===== config.mk =====
export PLATFORM = ihp-sg13g2
export DESIGN_NAME = uart_mem_bridge
export DESIGN_NICKNAME = d
export VERILOG_FILES = /design/src/rtl/uart_mem_bridge_pkg.sv /design/src/rtl/uart_mem_bridge_timeout.sv /design/src/rtl/uart_mem_bridge.sv
export SDC_FILE = /design/constraint.sdc
export NUM_CORES = 1
export LEC_CHECK = 0
export BUFFER_PORTS_ARGS = -buffer_cell sg13g2_buf_2
export CAP_MARGIN = 25
export CORE_MARGIN = 22
export CORE_UTILIZATION = 45
export DETAILED_ROUTE_END_ITERATION = 10
export PLACE_DENSITY = 0.71
export SETUP_SLACK_MARGIN = 0.3
export SLEW_MARGIN = 10
export SYNTH_ARGS = -nofsm -noshare
export SYNTH_HDL_FRONTEND = slang
export SYNTH_SLANG_ARGS = --single-unit

===== constraint.sdc =====
create_clock -name clk -period 2.45 [get_ports clk]
set_input_delay 0.245 -clock clk [delete_from_list [all_inputs] [get_ports clk]]
set_output_delay 0.245 -clock clk [all_outputs]
set_load 0.005 [all_outputs]

===== src/rtl/uart_mem_bridge_pkg.sv =====
// uart_mem_bridge_pkg: opcodes, response bytes, FSM states and frame arg lengths for uart_mem_bridge.
package uart_mem_bridge_pkg;
  localparam logic [7:0] OP_WRITE = 8'h0F;
  localparam logic [7:0] OP_READ  = 8'hFF;
  localparam logic [7:0] OP_PING  = 8'hA5;
  localparam logic [7:0] RSP_ACK  = 8'hAC;
  localparam logic [7:0] RSP_NAK  = 8'hEE;
  localparam logic [7:0] RSP_PONG = 8'h5A;
  typedef enum logic [2:0] {IDLE, ARGS, WRITE, RD_ADDR, RD_WAIT, RD_SEND, RESP} state_t;
  function automatic int arg_len(input logic [7:0] op, input int addr_bytes, input int data_bytes, input bit chk);
    return op == OP_WRITE ? addr_bytes + 1 + data_bytes + int'(chk) :
           op == OP_READ  ? 2 * addr_bytes + int'(chk) : 0;
  endfunction
endpackage


===== src/rtl/uart_mem_bridge_timeout.sv =====
// uart_mem_bridge_timeout: inter-byte silence counter for frames in progress.
// Ports: clk, rst_n (sync, active-low); clear restarts the count; en counts while high;
// expired is high on the TIMEOUT_CYCLES-th consecutive enabled, uncleared cycle.
module uart_mem_bridge_timeout #(
  parameter int TIMEOUT_CYCLES = 1000000
) (
  input  logic clk,
  input  logic rst_n,
  input  logic clear,
  input  logic en,
  output logic expired
);
  localparam int CW = $clog2(TIMEOUT_CYCLES + 1);
  logic [CW-1:0] cnt;
  assign expired = en && !clear && cnt == CW'(TIMEOUT_CYCLES - 1);
  always_ff @(posedge clk) begin
    if (!rst_n || clear || !en) cnt <= '0;
    else cnt <= cnt + 1'b1;
  end
endmodule


===== src/rtl/uart_mem_bridge.sv =====
// uart_mem_bridge: UART byte-stream debug bridge to a dual-port block RAM (write words, stream word ranges).
// Ports: clk, rst_n (sync, active-low); rx_valid/rx_data received byte strobe;
// tx_valid/tx_ready/tx_data outgoing byte handshake; mem_addra/mem_wea/mem_dia write port;
// mem_addrb/mem_dob read port (dob valid one clk after addrb); busy = FSM not IDLE.
// Build option: UART_MEM_BRIDGE_CHKSUM_EN adds XOR checksum bytes to WRITE/READ frames and READ streams.
module uart_mem_bridge
  import uart_mem_bridge_pkg::*;
#(
  parameter int ADDR_BYTES = 2,
  parameter int DATA_BYTES = 4,
  parameter int TIMEOUT_CYCLES = 1000000
) (
  input  logic                    clk,
  input  logic                    rst_n,
  input  logic                    rx_valid,
  input  logic [7:0]              rx_data,
  input  logic                    tx_ready,
  output logic                    tx_valid,
  output logic [7:0]              tx_data,
  output logic [8*ADDR_BYTES-1:0] mem_addra,
  output logic [DATA_BYTES-1:0]   mem_wea,
  output logic [8*DATA_BYTES-1:0] mem_dia,
  output logic [8*ADDR_BYTES-1:0] mem_addrb,
  input  logic [8*DATA_BYTES-1:0] mem_dob,
  output logic                    busy
);
  localparam int AW = 8 * ADDR_BYTES;
  localparam int DW = 8 * DATA_BYTES;
`ifdef UART_MEM_BRIDGE_CHKSUM_EN
  localparam bit CHK = 1'b1;
`else
  localparam bit CHK = 1'b0;
`endif
  localparam int LEN_W = arg_len(OP_WRITE, ADDR_BYTES, DATA_BYTES, CHK);
  localparam int LEN_R = arg_len(OP_READ, ADDR_BYTES, DATA_BYTES, CHK);
  localparam int ARG_MAX = LEN_W > LEN_R ? LEN_W : LEN_R;
  // Args shift in from the top, so a frame of N bytes ends up left-aligned at byte ARG_MAX-N.
  localparam int WB = 8 * (ARG_MAX - LEN_W);
  localparam int RB = 8 * (ARG_MAX - LEN_R);
  state_t state;
  logic [7:0] op, cnt, axor, csum, idx;
  logic [8*ARG_MAX-9:0] arg;
  logic [8*ARG_MAX-1:0] argn;
  logic [AW-1:0] cur, last, nxt, rd_start, rd_end, diff;
  logic [DW-1:0] word, wsh;
  logic chk_ok, rd_ok, last_arg, expired, xfer;
  assign argn = {rx_data, arg};
  assign rd_start = argn[RB +: AW];
  assign rd_end = argn[RB+AW +: AW];
  assign diff = rd_end - rd_start;
  assign rd_ok = rd_end >= rd_start && (diff % AW'(DATA_BYTES)) == '0;
  // With checksums the final arg byte is the checksum; axor then holds the XOR of the bytes before it.
  assign chk_ok = !CHK || axor == argn[8*ARG_MAX-1 -: 8];
  assign last_arg = cnt == 8'(op == OP_WRITE ? LEN_W - 1 : LEN_R - 1);
  assign xfer = tx_valid && tx_ready;
  assign wsh = word >> 8;
  assign nxt = cur + AW'(DATA_BYTES);
  assign busy = state != IDLE;
  uart_mem_bridge_timeout #(.TIMEOUT_CYCLES(TIMEOUT_CYCLES)) u_timeout (
    .clk(clk), .rst_n(rst_n), .clear(rx_valid), .en(state == ARGS), .expired(expired)
  );
  always_ff @(posedge clk) begin
    if (!rst_n) begin
      state <= IDLE;
      op <= '0;
      cnt <= '0;
      axor <= '0;
      csum <= '0;
      idx <= '0;
      arg <= '0;
      cur <= '0;
      last <= '0;
      word <= '0;
      tx_valid <= 1'b0;
      tx_data <= '0;
      mem_addra <= '0;
      mem_wea <= '0;
      mem_dia <= '0;
      mem_addrb <= '0;
    end else begin
      case (state)
        IDLE: if (rx_valid) begin
          op <= rx_data;
          cnt <= '0;
          axor <= '0;
          if (rx_data == OP_WRITE || rx_data == OP_READ) state <= ARGS;
          else begin
            tx_valid <= 1'b1;
            tx_data <= rx_data == OP_PING ? RSP_PONG : RSP_NAK;
            state <= RESP;
          end
        end
        ARGS: if (rx_valid) begin
          arg <= argn[8*ARG_MAX-1:8];
          cnt <= cnt + 8'd1;
          axor <= axor ^ rx_data;
          if (last_arg) begin
            if (!chk_ok || (op == OP_READ && !rd_ok)) begin
              tx_valid <= 1'b1;
              tx_data <= RSP_NAK;
              state <= RESP;
            end else if (op == OP_WRITE) begin
              mem_addra <= argn[WB +: AW];
              mem_wea <= DATA_BYTES'(argn[WB+AW +: 8]);
              mem_dia <= argn[WB+AW+8 +: DW];
              state <= WRITE;
            end else begin
              cur <= rd_start;
              last <= rd_end;
              mem_addrb <= rd_start;
              csum <= '0;
              state <= RD_ADDR;
            end
          end
        end else if (expired) begin
          tx_valid <= 1'b1;
          tx_data <= RSP_NAK;
          state <= RESP;
        end
        WRITE: begin
          mem_wea <= '0;
          tx_valid <= 1'b1;
          tx_data <= RSP_ACK;
          state <= RESP;
        end
        RD_ADDR: state <= RD_WAIT;
        RD_WAIT: begin
          word <= mem_dob;
          tx_data <= mem_dob[7:0];
          tx_valid <= 1'b1;
          idx <= '0;
          state <= RD_SEND;
        end
        RD_SEND: if (xfer) begin
          csum <= csum ^ tx_data;
          if (idx == 8'(DATA_BYTES - 1)) begin
            if (cur == last) begin
              // Stream checksum covers every byte sent, including the one just accepted.
              tx_valid <= CHK;
              tx_data <= csum ^ tx_data;
              state <= CHK ? RESP : IDLE;
            end else begin
              cur <= nxt;
              mem_addrb <= nxt;
              tx_valid <= 1'b0;
              state <= RD_ADDR;
            end
          end else begin
            idx <= idx + 8'd1;
            word <= wsh;
            tx_data <= wsh[7:0];
          end
        end
        RESP: if (xfer) begin
          tx_valid <= 1'b0;
          state <= IDLE;
        end
        default: state <= IDLE;
      endcase
    end
  end
endmodule


==> results.sh, run 1 <==
export IMPL_clockPowerShare_pct=30.4
export IMPL_wl_metal4_um=1240
export IMPL_finalMaxSlewViolations=0
export IMPL_syn_inst=1287
export IMPL_max_freq_mhz=486
export IMPL_r2r_slack_ps=390
export IMPL_finalSetupViolCount=0
export IMPL_power_internal_w=0.00749
export IMPL_final_nets=1711
export IMPL_status="finished clean"
export IMPL_ant_nets=0
export IMPL_cp_startpoint="arg[29]"
export IMPL_fp_dieW_um=262
export IMPL_ys_ff_latch=220
export IMPL_min_delay_start="mem_dob[26]"
export IMPL_worstMarginPinSlew_ps=593
export IMPL_min_path_cells=3
export IMPL_root_buffer="buf_8"
export IMPL_swShare_pct=19.7
export IMPL_r2r_end="cur[13]"
export IMPL_gp_congestion=0.534
export IMPL_holdPathEnd="word[26]"
export IMPL_nWellTaps=0
export IMPL_rr_worst_depth=10
export IMPL_grt_pass1_wl_um=65100
export IMPL_wire_per_inst_um=25.5
export IMPL_dpl_worst_slack_ps=270
export IMPL_ioPinCount=122
export IMPL_syn_to_final_growth_pct=17.9
export IMPL_holdCritPathClass="primary input to flop"
export IMPL_setup_ws_ps=392
export IMPL_antenna_found_initial=0
export IMPL_dp_hpwl_um=32800
export IMPL_core_region_area_um2=46800
export IMPL_skew_ps=10.5
export IMPL_wl_metal2_um=22400
export IMPL_slew_headroom_pct=76.4
export IMPL_period_minus_slack_ps=2060
export IMPL_metal3_length_um=18800
export IMPL_drc=0
export IMPL_switchingPower_w=0.00183
export IMPL_start_kind="flop"
export IMPL_cts_buffers=33
export IMPL_synth_seq_area_share_pct=50.4
export IMPL_timing_rr_start="arg[29]"
export IMPL_portBuffers=121
export IMPL_cts_tree="done"
export IMPL_nFillCells=2581
export IMPL_num_antenna_cells=0
export IMPL_pwr_share_comb_pct=12.6
export IMPL_syn_avg_cell_area_um2=16.6
export IMPL_ff_latch_area_um2=10800
export IMPL_irDropWorstVdd_uv=17500
export IMPL_required_ps=2610
export IMPL_fin_crit_sh_pct=84.0
export IMPL_grt_max_degree=9
export IMPL_drt_pass1_iterations=4
export IMPL_routed_wl_um=42400
export IMPL_grt_overflow=0
export IMPL_layout_drive_gt1_share_pct=10.6
export IMPL_p_per_area_nw_per_um2=370
export IMPL_power_leakage_nw=1480
export IMPL_critPathKind="flop to flop"
export IMPL_drv_cap=0
export IMPL_hold_viol=0
export IMPL_drv_fanout=0
export IMPL_grt_pass1_vias=9581
export IMPL_num_vias=9465
export IMPL_crit_path_max_fanout=8
export IMPL_end_kind="flop"
export IMPL_start_util_pct=45.6
export IMPL_arrival_ps=2210
export IMPL_drt_initial_drc_count=450
export IMPL_die_height_um=262
export IMPL_clockBufferDepth=3
export IMPL_setup_tns_ps=0
export IMPL_ys_types=36
export IMPL_clkSinkCount=220
export IMPL_rsz0062_at_grt="true"
export IMPL_multi_input_area_um2=9260
export IMPL_yosysWarnings=1
export IMPL_clk_latency_ps=310
export IMPL_syn_area_um2=21400
export IMPL_grt_usage_pct=7.98
export IMPL_cts_htree_levels=2
export IMPL_power_share_sequential_pct=57.0
export IMPL_rows=57
export IMPL_die_area_um2=68600
export IMPL_vias_per_cell=5.68
export IMPL_ys_flop_type="dfrbpq_1"
export IMPL_clkTransAtPathRegs_ps=30
## through the flow
| step | instances | total power, W | hold slack [ps] | utilization (%) | area [um2] |
|---|---|---|---|---|---|
| floorplan | 1506 | 0.00619 | 273 | - | 23000 |
| detailed placement | 1622 | 0.00651 | 288 | 50.6 | 23700 |
| finish | 1666 | 0.00932 | 131 | 53.8 | 25200 |
| CTS | 1656 | 0.00933 | 102 | 53.6 | 25100 |
| global route | 1666 | 0.00962 | 102 | 53.8 | 25200 |
| global placement | 1621 | 0.00649 | 280 | 50.6 | 23700 |
## layer usage
layer	GRT usage [%]	vias to the layer above	share of wire, %
Metal3	12.7	213	44
Metal1	-	5039	-
Metal5	0	-	0.0047
Metal2	20.0	4211	53
Metal4	0.0761	2	2.9
## flip-flops by register name, indices dropped and copies added, names as in the netlist, 3 cells and up
register,count
arg,48
mem_dia,32
word,24
u_timeout.cnt,20
cur,16
last,16
mem_addra,16
cnt,8
csum,8
idx,8
op,8
tx_data,8
mem_wea,4
state,3
## cells in the mapped netlist, types with 2 or more instances
cell      number  area [um2]
a221oi_1      16         232
nand2b_1      94         853
buf_8         13         307
and4_1         7         102
dfrbpq_1     220       10800
and2_1        62         562
and3_1        11         140
buf_1         82         595
inv_1         21         114
mux2_1        64        1160
nand3_1       41         372
buf_2         16         145
a21o_1        17         216
a22oi_1       17         184
or2_1          6        54.4
nand3b_1       3        38.1
nor4_2         3        65.3
nand2_1      146        1060
o21ai_1       41         372
nor4_1        15         163
nor3_1        27         245
buf_4          9         131
xor2_1        39         566
xnor2_1       25         363
a21oi_1      132        1200
or3_1          3        38.1
nand2_2        2        21.8
nor2b_1       26         236
nor2_1       108         784
nand4_1       15         163
## cell families (layout without fill, tap and decap cells)
family                 after synthesis  count (layout)  share of synthesized area, %
other                                1             220                        0.0340
multiplexers                        64              64                          5.43
AO/OA/AOI/OAI                      223             223                          10.3
buffers and inverters              142             302                          6.26
XOR/XNOR                            64              64                          4.35
AND/OR/NAND/NOR                    573             573                          23.2
flip-flops                         220             220                          50.4
## placed cells by master, fill, tap and decap left out, drive strengths merged, types with 41 or more instances in the layout
cell / n
nand3: 41
buf: 280
nand2b: 94
o21ai: 41
and2: 62
mux2: 64
dfrbpq: 220
a21oi: 132
tiehi: 220
nor2: 108
nand2: 148
## power groups by stage
stage               Sequential [W]  Combinational (W)  Clock, W
global placement           0.00535            0.00114         0
detailed placement         0.00536            0.00116         0
finish                     0.00531            0.00118   0.00283
CTS                        0.00532            0.00116   0.00285
floorplan                  0.00529           0.000897         0
global route               0.00533            0.00131   0.00298
## repair_timing
| item | CTS | global route |
|---|---|---|
| setup endpoints to repair | 7 | 83 |
| setup buffers | 0 | 10 |
| gates resized for setup | 1 | 8 |
| pin swaps | 2 | 7 |
| hold buffers | 0 | 0 |
## worst max path at each step
stage | end | slack [ps] | cells past startpoint
after floorplan | u_timeout.cnt[19] | 750 | 11
after global placement | cur[1] | 320 | 11
after detailed placement | cur[6] | 270 | 12
after CTS | tx_data[2] | 290 | 9
after global routing | cur[1] | 290 | 11
final | cur[13] | 390 | 10
## worst max-delay path: stages (launching register included)
cell	delay (ps)
dfrbpq_1	290
nor2b_1	180
nor4_1	60
nor4_1	170
nand2b_1	150
a221oi_1	330
o21ai_1	190
buf_4	140
buf_2	90
buf_1	150
a221oi_1	180
## layout make-up
class                           count  share of cell area [%]
Timing Repair Buffer              247                    8.11
Multi-Input combinational cell    924                    36.8
Sequential cell                   220                    42.8
Clock buffer                       33                    5.51
Inverter                           21                   0.454
Tie cell                          220                    6.34
Clock inverter                      1                  0.0432
Note: power is estimated with default switching activity, not from simulation.
==> inputs of run 2 (changes only) <==
--- a/config.mk
+++ b/config.mk
@@ -10,7 +10,7 @@
 export CORE_MARGIN = 22
 export CORE_UTILIZATION = 45
 export DETAILED_ROUTE_END_ITERATION = 10
-export PLACE_DENSITY = 0.71
+export PLACE_DENSITY = 0.73
 export SETUP_SLACK_MARGIN = 0.3
 export SLEW_MARGIN = 10
 export SYNTH_ARGS = -nofsm -noshare
==> constraint.sdc (replaced) <==
create_clock -name clk -period 1.8 [get_ports clk]
set_input_delay 0.18 -clock clk [delete_from_list [all_inputs] [get_ports clk]]
set_output_delay 0.18 -clock clk [all_outputs]
set_load 0.005 [all_outputs]
==> run 2 against run 1 <==
Hold slack got worse by 75 ps. Sequential power increased by 36%. Sequential cell count unchanged. Utilization increased by 5.8 points. Cell count increased by 6.2%. Cell area increased by 11%. Combinational power increased by 57%.
==> results.sh, run 2 (synthesized netlist as in run 1, its figures left out) <==
export IMPL_critPathKind="flop to flop"
export IMPL_crit_path_max_fanout=8
export IMPL_fp_dieW_um=262
export IMPL_finish_utilization_pct=59.6
export IMPL_num_vias=9954
export IMPL_dp_cells=1683
export IMPL_dpl_worst_slack_ps=-213
export IMPL_required_ps=1980
export IMPL_setup_ws_ps=33.9
export IMPL_core_region_area_um2=46800
export IMPL_finalSetupViolCount=0
export IMPL_layoutNonFillerInstCount=1769
export IMPL_drt_pass1_iterations=5
export IMPL_cts_buffers=33
export IMPL_power_leakage_nw=1370
export IMPL_switchingPower_w=0.00262
export IMPL_syn_to_final_growth_pct=30.7
export IMPL_final_cell_mix="tiehi, dfrbpq_1, buf_1"
export IMPL_finalMaxSlewViolations=0
export IMPL_portBuffers=121
export IMPL_drv_fanout=0
export IMPL_layout_drive_gt1_share_pct=23.4
export IMPL_cts_htree_levels=2
export IMPL_grt_overflow=0
export IMPL_ant_nets=0
export IMPL_drv_cap=0
export IMPL_clockBufferDepth=3
export IMPL_max_freq_mhz=566
export IMPL_start_util_pct=45.6
export IMPL_largest_reg_flops=48
export IMPL_status="finished clean"
export IMPL_rows=57
export IMPL_hold_viol=0
export IMPL_max_flop_register="arg"
export IMPL_wire_per_inst_um=26.6
export IMPL_rsz0062_at_grt="true"
export IMPL_nWellTaps=0
export IMPL_ctsHoldBuffers=0
export IMPL_die_area_um2=68600
export IMPL_clockPowerShare_pct=29.9
export IMPL_power_share_sequential_pct=55.9
export IMPL_final_common_cell="tiehi"
export IMPL_pwr_share_comb_pct=14.3
export IMPL_die_height_um=262
export IMPL_period_minus_slack_ps=1770
export IMPL_grt_usage_pct=8.66
export IMPL_grt_max_degree=9
export IMPL_skew_ps=15.4
export IMPL_swShare_pct=20.2
export IMPL_worstMarginPinSlew_ps=403
export IMPL_drc=0
export IMPL_clkSinkCount=220
export IMPL_final_nets=1814
export IMPL_root_buffer="buf_8"
export IMPL_clkTransAtPathRegs_ps=30
export IMPL_routed_wl_um=47100
export IMPL_gp_congestion=0.534
export IMPL_hold_ws_ps=55.8
export IMPL_dp_hpwl_um=35200
export IMPL_antenna_found_initial=0
export IMPL_num_antenna_cells=0
export IMPL_power_internal_w=0.0103
export IMPL_slew_headroom_pct=83.9
export IMPL_grt_pass1_wl_um=70300
export IMPL_irDropWorstVdd_uv=16700
export IMPL_cts_tree="done"
export IMPL_grt_pass1_vias=10129
export IMPL_drt_initial_drc_count=536
export IMPL_p_per_area_nw_per_um2=464
export IMPL_end_kind="flop"
export IMPL_r2r_slack_ps=30
export IMPL_ioPinCount=122
export IMPL_holdCritPathClass="primary input to flop"
export IMPL_clk_latency_ps=310
export IMPL_vias_per_cell=5.63
export IMPL_setup_tns_ps=0
export IMPL_fin_crit_sh_pct=98.1
export IMPL_arrival_ps=1950
export IMPL_start_kind="flop"
export IMPL_layout_top_registers="arg (48), mem_dia (32), word (24)"
## run 2: cell count changes in the layout (fill, tap and decap cells not counted), sizes merged
cell / previous run / this run
buf: 280 / 383
## run 2: area by class of cell
class | count | area [um2]
clock buffer | 33 | 1390
inverter | 21 | 120
tie | 220 | 1600
sequential | 220 | 10800
fill | 2415 | 18900
multi-input combinational | 924 | 9950
timing repair buffer | 350 | 4050
clock inverter | 1 | 10.9
## run 2: stage by stage
step | total power, W | cell area [um2]
2_1_floorplan | 0.00844 | 23300
3_3_place_gp | 0.00891 | 24400
3_5_place_dp | 0.00896 | 24400
4_1_cts | 0.0128 | 27100
5_1_grt | 0.0134 | 27900
6_report | 0.0130 | 27900
## run 2: power groups by stage
stage | clock network, W | logic, W | registers, W
2_1_floorplan | 0 | 0.00124 | 0.00720
3_3_place_gp | 0 | 0.00163 | 0.00728
3_5_place_dp | 0 | 0.00167 | 0.00729
4_1_cts | 0.00388 | 0.00173 | 0.00724
5_1_grt | 0.00406 | 0.00203 | 0.00727
6_report | 0.00387 | 0.00185 | 0.00724
## run 2: repair_timing
action	CTS	global route
pin swaps	49	49
gates cloned	0	0
setup endpoints to repair	134	171
setup buffers	25	27
resized for setup	150	107
## run 2: critical path, cell delays in order (launching register included)
cell	delay, ps
dfrbpq_2	200
xnor2_1	140
nand2_2	90
nor4_2	170
and3_1	170
a221oi_1	100
buf_2	130
nor4_2	170
buf_8	140
buf_8	80
buf_16	70
buf_16	60
nand2_2	60
a21oi_2	60
## run 2: final timing paths
check                start       endpoint  depth (start not counted)
max                arg[40]        last[1]                         13
min            mem_dob[28]       word[28]                          3
max reg2reg        arg[40]        last[1]                         13
min reg2reg  mem_addra[10]  mem_addra[10]                          2
## run 2: per-layer routing
layer | wire (um) | part of all wire [%] | global-route usage, % | up-vias
Metal2 | 25600 | 54 | 22.1 | 4422
Metal4 | 1740 | 3.7 | 0.323 | 2
Metal5 | 3 | 0.0064 | 0 | -
Metal3 | 19800 | 42 | 13.2 | 286
Metal1 | - | - | - | 5244
